File: config.mk
export PLATFORM = ihp-sg13g2
export DESIGN_NAME = uart_cmd_rx
export DESIGN_NICKNAME = d
export VERILOG_FILES = /design/src/rtl/uart_cmd_rx.sv
export SDC_FILE = /design/constraint.sdc
export NUM_CORES = 1
export LEC_CHECK = 0
export BUFFER_PORTS_ARGS = -buffer_cell sg13g2_buf_1
export CORE_ASPECT_RATIO = 0.75
export CORE_MARGIN = 25
export CORE_UTILIZATION = 45
export DETAILED_ROUTE_END_ITERATION = 10
export HOLD_SLACK_MARGIN = 0.02
export PLACE_DENSITY = 0.69
export SKIP_CTS_REPAIR_TIMING = 1
export SYNTH_ARGS = -nofsm -noshare
export SYNTH_HDL_FRONTEND = slang
export SYNTH_SLANG_ARGS = --single-unit
File: constraint.sdc
create_clock -name clock -period 2.22 [get_ports clock]
set_input_delay 0.222 -clock clock [delete_from_list [all_inputs] [get_ports clock]]
set_output_delay 0.222 -clock clock [all_outputs]
set_load 0.01 [all_outputs]
File: src/rtl/uart_cmd_rx.sv
// uart_cmd_rx: UART (8N1, or 8E1 with UART_RX_PARITY_EN) two-byte command receiver for the FSM/ALU core.
// Latency: cmd_valid rises one cycle after the operand byte's stop-bit sample.
// Backpressure: a command is held until cmd_ready; a command completing while one is pending is dropped and sets sticky overrun.
//
// Parameters: CLKS_PER_BIT (>= 4) clocks per UART bit; HDR_MARK value required in header byte [7:3].
// Ports:
//   clock, reset      - system clock, synchronous active-high reset
//   rx                - asynchronous UART line, idle high
//   cmd_valid/ready   - command handshake; a/b/opcode stable while cmd_valid
//   a, b, opcode      - operand byte [7:4], operand byte [3:0], header byte [2:0]
//   frame_err         - one-cycle pulse: bad stop bit, bad header marker or bad parity
//   overrun           - sticky until reset: command lost because the previous one was not yet taken
// Optional feature macro: UART_RX_PARITY_EN adds one even-parity bit after D7.
module uart_cmd_rx #(
  parameter int unsigned CLKS_PER_BIT = 1250,
  parameter logic [4:0]  HDR_MARK     = 5'b10100
) (
  input  logic       clock,
  input  logic       reset,
  input  logic       rx,
  input  logic       cmd_ready,
  output logic       cmd_valid,
  output logic [3:0] a,
  output logic [3:0] b,
  output logic [2:0] opcode,
  output logic       frame_err,
  output logic       overrun
);

  // Baud counter only ever holds 0 .. CLKS_PER_BIT-1.
  localparam int unsigned   CW      = (CLKS_PER_BIT > 1) ? $clog2(CLKS_PER_BIT) : 1;
  localparam logic [CW-1:0] HALF_M1 = CW'(CLKS_PER_BIT / 2 - 1);
  localparam logic [CW-1:0] FULL_M1 = CW'(CLKS_PER_BIT - 1);

  // ---------------------------------------------------------------------------
  // Input synchronizer; idles high so reset never looks like a start bit.
  // ---------------------------------------------------------------------------
  logic rx_m;
  logic rx_s;

  always_ff @(posedge clock) begin
    if (reset) begin
      rx_m <= 1'b1;
      rx_s <= 1'b1;
    end else begin
      rx_m <= rx;
      rx_s <= rx_m;
    end
  end

  // ---------------------------------------------------------------------------
  // Bit-level receive FSM
  // ---------------------------------------------------------------------------
  typedef enum logic [2:0] {
    BIT_IDLE,
    BIT_START,
    BIT_DATA,
    BIT_PARITY,
    BIT_STOP
  } bit_state_t;

  bit_state_t    bit_state;
  bit_state_t    bit_next;
  logic [CW-1:0] baud_cnt;
  logic [2:0]    bit_cnt;
  logic [7:0]    shreg;
  logic          baud_done;
  logic          data_smp;
  logic          stop_smp;
  logic          stop_ok;
  logic          byte_vld;
  logic          byte_err;
`ifdef UART_RX_PARITY_EN
  logic          par_smp;
  logic          par_ok;
`endif

  always_comb begin
    bit_next  = bit_state;
    baud_done = 1'b0;
    data_smp  = 1'b0;
    stop_smp  = 1'b0;
`ifdef UART_RX_PARITY_EN
    par_smp   = 1'b0;
`endif
    case (bit_state)
      BIT_IDLE: begin
        if (!rx_s) bit_next = BIT_START;
      end
      BIT_START: begin
        // Mid start bit: a high line here is a glitch, not a frame.
        baud_done = (baud_cnt == HALF_M1);
        if (baud_done) bit_next = rx_s ? BIT_IDLE : BIT_DATA;
      end
      BIT_DATA: begin
        baud_done = (baud_cnt == FULL_M1);
        data_smp  = baud_done;
        if (baud_done && (bit_cnt == 3'd7)) begin
`ifdef UART_RX_PARITY_EN
          bit_next = BIT_PARITY;
`else
          bit_next = BIT_STOP;
`endif
        end
      end
`ifdef UART_RX_PARITY_EN
      BIT_PARITY: begin
        baud_done = (baud_cnt == FULL_M1);
        par_smp   = baud_done;
        if (baud_done) bit_next = BIT_STOP;
      end
`endif
      BIT_STOP: begin
        // Leave at mid stop bit so a directly following start bit is caught.
        baud_done = (baud_cnt == FULL_M1);
        stop_smp  = baud_done;
        if (baud_done) bit_next = BIT_IDLE;
      end
      default: bit_next = BIT_IDLE;
    endcase
  end

`ifdef UART_RX_PARITY_EN
  // Parity result is carried to the stop sample so every byte error reports at one point.
  assign stop_ok = rx_s && par_ok;

  always_ff @(posedge clock) begin
    if (reset) begin
      par_ok <= 1'b1;
    end else if (bit_state == BIT_IDLE) begin
      par_ok <= 1'b1;
    end else if (par_smp) begin
      par_ok <= (rx_s == ^shreg);
    end
  end
`else
  assign stop_ok = rx_s;
`endif

  always_ff @(posedge clock) begin
    if (reset) begin
      bit_state <= BIT_IDLE;
      baud_cnt  <= '0;
      bit_cnt   <= '0;
      shreg     <= '0;
      byte_vld  <= 1'b0;
      byte_err  <= 1'b0;
    end else begin
      bit_state <= bit_next;
      byte_vld  <= stop_smp && stop_ok;
      byte_err  <= stop_smp && !stop_ok;

      if ((bit_state == BIT_IDLE) || baud_done) begin
        baud_cnt <= '0;
      end else begin
        baud_cnt <= baud_cnt + CW'(1);
      end

      if (bit_state == BIT_IDLE) begin
        bit_cnt <= '0;
      end else if (data_smp && (bit_cnt != 3'd7)) begin
        bit_cnt <= bit_cnt + 3'd1;
      end

      // LSB first. shreg stays untouched until the next frame's data bits,
      // so the assembler can read it directly in the byte_vld cycle.
      if (data_smp) shreg <= {rx_s, shreg[7:1]};
    end
  end

  // ---------------------------------------------------------------------------
  // Byte assembler: header byte, then operand byte
  // ---------------------------------------------------------------------------
  typedef enum logic {
    ASM_HDR,
    ASM_OPS
  } asm_state_t;

  asm_state_t asm_state;
  asm_state_t asm_next;
  logic       hdr_ok;
  logic       hdr_bad;
  logic       cmd_done;
  logic [2:0] opc_pend;
  logic       accept;

  always_comb begin
    asm_next = asm_state;
    hdr_ok   = 1'b0;
    hdr_bad  = 1'b0;
    cmd_done = 1'b0;
    if (byte_err) begin
      asm_next = ASM_HDR;
    end else if (byte_vld) begin
      case (asm_state)
        ASM_HDR: begin
          if (shreg[7:3] == HDR_MARK) begin
            hdr_ok   = 1'b1;
            asm_next = ASM_OPS;
          end else begin
            hdr_bad  = 1'b1;
          end
        end
        ASM_OPS: begin
          cmd_done = 1'b1;
          asm_next = ASM_HDR;
        end
        default: asm_next = ASM_HDR;
      endcase
    end
  end

  always_ff @(posedge clock) begin
    if (reset) begin
      asm_state <= ASM_HDR;
      opc_pend  <= '0;
      frame_err <= 1'b0;
    end else begin
      asm_state <= asm_next;
      frame_err <= byte_err || hdr_bad;
      if (hdr_ok) opc_pend <= shreg[2:0];
    end
  end

  // ---------------------------------------------------------------------------
  // Output register and handshake
  // ---------------------------------------------------------------------------
  assign accept = cmd_valid && cmd_ready;

  always_ff @(posedge clock) begin
    if (reset) begin
      cmd_valid <= 1'b0;
      a         <= '0;
      b         <= '0;
      opcode    <= '0;
      overrun   <= 1'b0;
    end else if (cmd_done && (!cmd_valid || accept)) begin
      // Slot is free, or frees on this very edge: take the new command.
      cmd_valid <= 1'b1;
      a         <= shreg[7:4];
      b         <= shreg[3:0];
      opcode    <= opc_pend;
    end else begin
      if (cmd_done) overrun   <= 1'b1;
      if (accept)   cmd_valid <= 1'b0;
    end
  end

endmodule
### Word level (Yosys, flattened, before mapping)

Index checks and enable logic that the tools add are counted.

| storage, ports and cells | value |
|---|---|
| flip-flop bits (word level) | 47 |
| input bits | 4 |

| operators by class | value |
|---|---|
| add/subtract/negate cells | 2 |
| equality and inequality tests | 12 |
| multiplexer cells | 23 |
| bitwise logic cells | 2 |
| reductions and logical operators | 19 |

Operators with widths:

| operator | number |
|---|---|
| two-way mux 1 bit | 15 |
| two-way mux 3 bit | 4 |
| one-hot mux 3 bit (4 select lines) | 1 |
| adder 11 x 1 -> 11 bit, second input constant | 1 |
| == test 11 x 10 -> 1 bit, second input constant | 1 |
| == test 11 bit, second input constant | 1 |
| inequality test 2 bit, second input constant | 4 |
| OR reduction 2 bit | 4 |
| == test 3 bit, second input constant | 2 |
| logical AND 1 bit | 6 |
| == test 5 bit, second input constant | 1 |
| one-hot mux 1 bit (2 select lines) | 2 |
| AND reduction 4 bit | 1 |
| adder 3 x 1 -> 3 bit, second input constant | 1 |
| == test 3 x 1 -> 1 bit, second input constant | 1 |
| == test 3 x 2 -> 1 bit, second input constant | 1 |
| logical NOT 3 bit | 1 |
| logical OR 1 bit | 3 |
| inequality test 3 bit, second input constant | 1 |
| logical NOT 1 bit | 2 |
| two-way mux 2 bit | 1 |
| NOT 1 bit | 2 |
| AND reduction 2 bit | 1 |
| nonzero test 2 bit | 1 |

### Longest topological paths before layout

Gate-level depths: netlist (run 1).

| logic depth | value |
|---|---|
| depth after elaboration | 6 |
| depth in mapped cells | 7 |
| mapped depth without buffers | 4 |

### Least setup slack after synthesis (run 1)

No wires, ideal clock.

| timing path | value |
|---|---|
| kind | reg2reg |
| start | register baud_cnt[1] |
| end | register baud_cnt[1] |
| library setup time | 0.126 ns |
| arrival time | 1.026 ns |
| path slack | 1.068 ns |
| cell stages (with the launch flop) | 7 |
| clock period less this slack | 1.152 ns |
| cell sequence | dfrbpq_1 -> or4_1 -> or4_1 -> buf_4 -> o21ai_1 -> buf_4 -> nor3_1 |

| between the ends | value |
|---|---|
| cells in the longest elaborated chain, start to end | 4 |

Ends and longest elaborated chain:

| element | RTL line | text |
|---|---|---|
| start: declaration | 64 | `logic [CW-1:0] baud_cnt;` |
| start signal: assignment | 156 | `baud_cnt <= baud_cnt + CW'(1);` |
| parallel branches: the longest is 4 deep, another holds adder 11 x 1 -> 11 bit | n/a |  |

Several ways; the timed one is not identified.
A chain may end at the register's enable or synchronous reset.

### Worst setup path after layout (run 1)

| timing path | value |
|---|---|
| start | register baud_cnt[4] |
| end | register baud_cnt[8] |

The elaborated chain is that of the path after synthesis.

==> results of run 1 <==
-- area by class of cell --
class / count / area (sq um)
fillers: 502 / 4050
multi-input cells: 174 / 1660
inverters: 10 / 54.4
clock inverters: 1 / 5.44
repair buffers: 30 / 218
clock buffers: 9 / 131
flip-flops and latches: 47 / 2300
tie cells: 47 / 341
-- layer usage --
metal / wire length, microns / vias to the layer above
Metal2: 3230 / 771
Metal4: 163 / 2
Metal3: 2900 / 27
Metal1: - / 989
Metal5: 14 / -
-- kinds of logic (layout without fill, tap and decap cells) --
group,after synthesis,count (layout),synth area share
buffers and inverters,23,50,0.0437
AO/OA/AOI/OAI,47,47,0.105
XOR/XNOR,10,10,0.0349
other,1,47,0.00175
AND/OR/NAND/NOR,117,117,0.260
flip-flops,47,47,0.554
-- layout by cell type, fill, tap and decap left out --
| cell type | netlist | layout |
|---|---|---|
| or2_1 | 6 | 6 |
| inv_1 | 10 | 11 |
| and3_1 | 1 | 1 |
| a21oi_1 | 32 | 32 |
| xnor2_1 | 5 | 5 |
| or4_1 | 3 | 3 |
| buf_1 | 9 | 30 |
| a221oi_1 | 1 | 1 |
| o21ai_1 | 13 | 13 |
| xor2_1 | 5 | 5 |
| and2_1 | 4 | 4 |
| nor2b_1 | 8 | 8 |
| dfrbpq_1 | 47 | 47 |
| and4_1 | 4 | 4 |
| tiehi | 1 | 47 |
| nand3b_1 | 4 | 4 |
| nand4_1 | 6 | 6 |
| a21o_1 | 1 | 1 |
| buf_4 | 2 | 9 |
| nor4_1 | 4 | 4 |
| nand2b_1 | 4 | 4 |
| nand3_1 | 19 | 19 |
| nor3_1 | 16 | 16 |
| nor2_1 | 8 | 8 |
| nor4_2 | 1 | 1 |
| nand2_1 | 29 | 29 |
-- metrics by stage --
step	hold slack [ns]	util	area (sq um)
4_1_cts	0.146	0.538	4710
6_report	0.158	0.538	4710
3_3_place_gp	0.269	0.522	4580
5_1_grt	0.134	0.538	4710
3_5_place_dp	0.272	0.522	4580
2_1_floorplan	0.266	-	4490
-- registers in the layout (all words and copies together) (netlist names), 3 cells and up --
register and cells:
opc_pend 3, b 4, bit_cnt 3, opcode 3
a 4, bit_state 3, shreg 8, baud_cnt 11
-- path summary, 6_finish.rpt --
kind | start | to | slack (ns)
min reg2reg | overrun$_SDFFE_PP0P_ | overrun$_SDFFE_PP0P_ | 0.28
max reg2reg | baud_cnt[4]$_SDFF_PP0_ | baud_cnt[8]$_SDFF_PP0_ | 0.83
min | rx | rx_m$_SDFF_PP1_ | 0.16
max | baud_cnt[4]$_SDFF_PP0_ | baud_cnt[8]$_SDFF_PP0_ | 0.83
-- power breakdown --
group | total, uW | switching, uW | internal (uW)
Clock | 333 | 182 | 150
Sequential | 1140 | 1.97 | 1140
Combinational | 28.5 | 22.0 | 6.40
-- worst register-to-register path, delay by kind of cell (launching register included) --
kind,cells,stage delay [ns]
compound gates,1,0.25
buf+inv,1,0.22
flops,1,0.25
simple gates,3,0.56
==> metrics.md, run 1 <==
| Metric | Value |
|---|---|
| Die area | `21400 sq um` |
| Clk root buf | `buf_4` |
| Detailed Place HPWL | `4.82 mm` |
| DRT iter0 DRCs | `between 100 and 150` |
| Area leader, netlist | `dfrbpq_1` |
| GRT busiest layer | `Metal2` |
| Skew-Pair Late Insertion Delay | `0.24 ns` |
| Metal2 Resource Use GR | `0.102` |
| Top-area cell type share of the netlist area | `0.554` |
| Die span in y | `133 microns` |
| R2R depth | `5` |
| All-Layer GR Usage | `0.0432` |
| P_leak | `approximately 0.26 uW` |
| Routed len/inst | `around 20 microns` |
| Mapped Area | `between 4000 and 5000 sq um` |
| Crit path max fanout | `8` |
| Non-Filler Instances | `roughly 320` |
| Largest stage delay, worst path | `around 0.25 ns` |
| CP cell instances | `nand3b_1, or4_1, o21ai_1, buf_1, nor3_1` |
| Final setup violation count | `0` |
| Min setup slack post-route | `around 0.83 ns` |
| TritonCTS Buffers | `9` |
| Run status | `finished clean` |
| Power per cell area | `319 nW/um^2` |
| Tot Pwr | `~1500 uW` |
| Mapped Cells | `245` |
| Worst setup SP type | `register` |
| Final nets | `between 300 and 400` |
| Routed via count | `between 1500 and 2000` |
| Post-synthesis cell type count | `28` |
| Metal4 Use GR | `0` |
| Clk sinks | `47` |
| Crit Path Class | `reg2reg` |
| # rows | `21` |
| Final min period | `about 1.4 ns` |
| Grt total ovfl | `0` |
| Routed Antenna Nets | `0` |
| TritonRoute pass-1 iters | `4` |
| Worst ir drop on vdd | `around 3 mV` |
| Ports | `18` |
| I/O Buffers | `17` |
| Slew margin rel. | `0.877` |
| Pins over their fanout limit | `0` |
| Syn-to-layout area delta | `13.5%` |
| Detailed Route WL | `between 6 and 7 mm` |
| Number of diodes | `0` |
| Share of cells above drive strength 1 | `0.0314` |
| Sum Neg Setup Slack | `0 ns` |
| Fin crit share | `0.627` |
| Largest net degree at the start of global routing | `9` |
| Vias in the first global route | `between 1500 and 2000` |
| Fin. max-slew vios | `0` |
| Commonest cells in the netlist | `dfrbpq_1, a21oi_1, nand2_1, nand3_1, nor3_1` |
| Ys flop type | `dfrbpq_1` |
| Worst Skew | `around 0.010 ns` |
| Max Fclk | `approximately 720 MHz` |
| Initial antenna violation count | `0` |
| CP max stage cell | `dfrbpq_1` |
| Hold Vio Cnt, Final | `0` |
| Post-route DRC | `0` |
| Hold WC Path Type | `in2reg` |
| Place WS | `between 0.8 and 0.9 ns` |
| Starting Density | `0.474` |
| Top-count cell post-synth | `dfrbpq_1` |
| Metal3 Use GR | `0.0737` |
| Die width | `between 150 and 200 microns` |
| Core area | `8760 sq um` |
| Worst slew pin tran | `0.309 ns` |
| # H-tree levels | `3` |
| Max cap viols | `0` |
| TritonCTS clock tree | `done` |
| Final Wtd Congestion | `between 0.4 and 0.5` |
| Clk pin slew, worst setup/hold paths | `about 0.05 ns` |
| WP buf/inv | `1` |
| Synth Warn # | `1` |
| CP Capture Type | `register` |
| Setup repair after global routing missed its margin | `false` |
| Flops & latches, synth | `47` |
| Tap Count | `0` |
| First-pass GRT wire length | `approximately 11 mm` |
| Worst EP arrival | `1.50 ns` |
| Synth top area cells | `dfrbpq_1, a21oi_1, nand2_1, nand3_1, nor3_1` |
| Syn Area/Cell | `around 17 sq um` |
| Register area share after synthesis | `0.554` |
| Hold Crit Depth | `2` |
| Worst Path Required | `about 2.3 ns` |
| Clk buf depth | `2` |
| Crit-path leading delay family | `simple AND/OR/NAND/NOR gates` |
| Crit path depth | `5` |
| Placed cells | `between 300 and 400` |
| Via/cell ratio | `between 5 and 6` |
Power figures use the tool's default switching activity.
==> run 2: changes to the inputs <==
Clock period 2.22 ns to 1.3 ns, I/O delays scaled along.
==> metrics.md, run 2 (synthesis gave the netlist of run 1 again) <==
| Metric | Value |
|---|---|
| Tap Count | `0` |
| Die width | `around 160 microns` |
| Sum Neg Setup Slack | `0 ns` |
| Detailed Place HPWL | `~5.0 mm` |
| # rows | `21` |
| Worst ir drop on vdd | `between 3 and 4 mV` |
| Worst Skew | `0.00481 ns` |
| Crit path max fanout | `8` |
| Fin. max-slew vios | `0` |
| Clk pin slew, worst setup/hold paths | `roughly 0.040 ns` |
| Routed Antenna Nets | `0` |
| Clk sinks | `47` |
| Final setup violation count | `0` |
| Max reg flops | `11` |
| Crit-path leading delay family | `simple AND/OR/NAND/NOR gates` |
| Setup repair after global routing missed its margin | `false` |
| Share of cells above drive strength 1 | `0.0423` |
| Clk root buf | `buf_4` |
| Detailed Route WL | `6.50 mm` |
| Worst setup SP type | `register` |
| Max cap viols | `0` |
| Skew-Pair Late Insertion Delay | `about 0.23 ns` |
| First-pass GRT wire length | `~11 mm` |
| Non-Filler Instances | `331` |
| All-Layer GR Usage | `0.0436` |
| Fin crit share | `0.925` |
| R2R setup slack | `slightly below 0.1 ns` |
| Number of diodes | `0` |
| Clk buf depth | `2` |
| Routed via count | `1822` |
| Die span in y | `roughly 130 microns` |
| Starting Density | `0.474` |
| Largest stage delay, worst path | `~0.25 ns` |
| Hold WC Path Type | `in2reg` |
| Die area | `~21000 sq um` |
| Pins over their fanout limit | `0` |
| Commonest cells after routing, fill and taps aside | `dfrbpq_1, tiehi, buf_1` |
| Largest regs | `baud_cnt x11, shreg x8` |
| # H-tree levels | `3` |
| FILL cells | `496` |
| Syn-to-layout area delta | `16.4%` |
| TritonRoute pass-1 iters | `4` |
| TritonCTS Buffers | `9` |
| TritonCTS clock tree | `done` |
| CP cell instances | `or4_1, or4_1, buf_1, o21ai_1, a21oi_1` |
| Largest net degree at the start of global routing | `9` |
| Max Fclk | `a little over 800 MHz` |
| CP Capture Type | `register` |
| CP max stage cell | `or4_1` |
| Post-route DRC | `0` |
| Worst EP arrival | `approximately 1.3 ns` |
| Worst Path Required | `around 1.4 ns` |
| Slew margin rel. | `0.902` |
| Core area | `around 8800 sq um` |
| Power per cell area | `between 500 and 600 nW/um^2` |
| Tot Pwr | `around 2600 uW` |
| Run status | `finished clean` |
| Vias in the first global route | `1924` |
| WP buf/inv | `1` |
| Fin Hold WS | `0.0672 ns` |
| Final min period | `around 1.2 ns` |
| Ports | `18` |
| Place WS | `about 0.047 ns` |
| Routed len/inst | `just under 20 microns` |
| Biggest register | `baud_cnt` |
| Placed cells | `between 300 and 400` |
| Crit Path Class | `reg2reg` |
| P_leak | `0.259 uW` |
| Grt total ovfl | `0` |
| Final Wtd Congestion | `about 0.49` |
| I/O Buffers | `17` |
| Worst slew pin tran | `about 0.25 ns` |
| Via/cell ratio | `roughly 5.5` |
| Min setup slack post-route | `~0.098 ns` |
| Hold Vio Cnt, Final | `0` |
| DRT iter0 DRCs | `85` |
| Initial antenna violation count | `0` |
| Final nets | `approximately 340` |
| CP most frequent cell | `or4_1` |
run 2: area by class of cell:
cell class / instances / area [sq um] / area share
Tie cell: 47 / 341 / 0.0706
Sequential cell: 47 / 2300 / 0.476
Multi-Input combinational cell: 174 / 1680 / 0.348
Inverter: 10 / 54.4 / 0.0113
Clock inverter: 1 / 5.44 / 0.00113
Clock buffer: 9 / 131 / 0.0270
Timing Repair Buffer: 43 / 316 / 0.0653
run 2: power by group:
group	internal [uW]	switching (uW)	total, uW
Sequential	1950	3.46	1950
Clock	257	297	553
Combinational	12.0	38.8	50.8
Total	2220	339	2560
run 2: final timing paths:
check / start / end / depth (start not counted)
min: rx / rx_m$_SDFF_PP1_ / 2
max reg2reg: baud_cnt[3]$_SDFF_PP0_ / shreg[5]$_SDFFE_PP0P_ / 5
min reg2reg: overrun$_SDFFE_PP0P_ / overrun$_SDFFE_PP0P_ / 2
max: baud_cnt[3]$_SDFF_PP0_ / shreg[5]$_SDFFE_PP0P_ / 5
run 2: routing by layer:
layer   GRT usage  routed length [microns]  share of wire  vias up
Metal1          -                        -              -     1020
Metal2      0.102                     3390           0.52      788
Metal3     0.0752                     3060           0.47       14
Metal4          0                       45         0.0069        0
Metal5          0                        0              0        -
run 2: metrics by stage:
| step | util | area [sq um] |
|---|---|---|
| after floorplan | - | 4490 |
| after global placement | 0.531 | 4650 |
| after detailed placement | 0.531 | 4650 |
| after CTS | 0.546 | 4790 |
| after global routing | 0.552 | 4830 |
| final | 0.552 | 4830 |
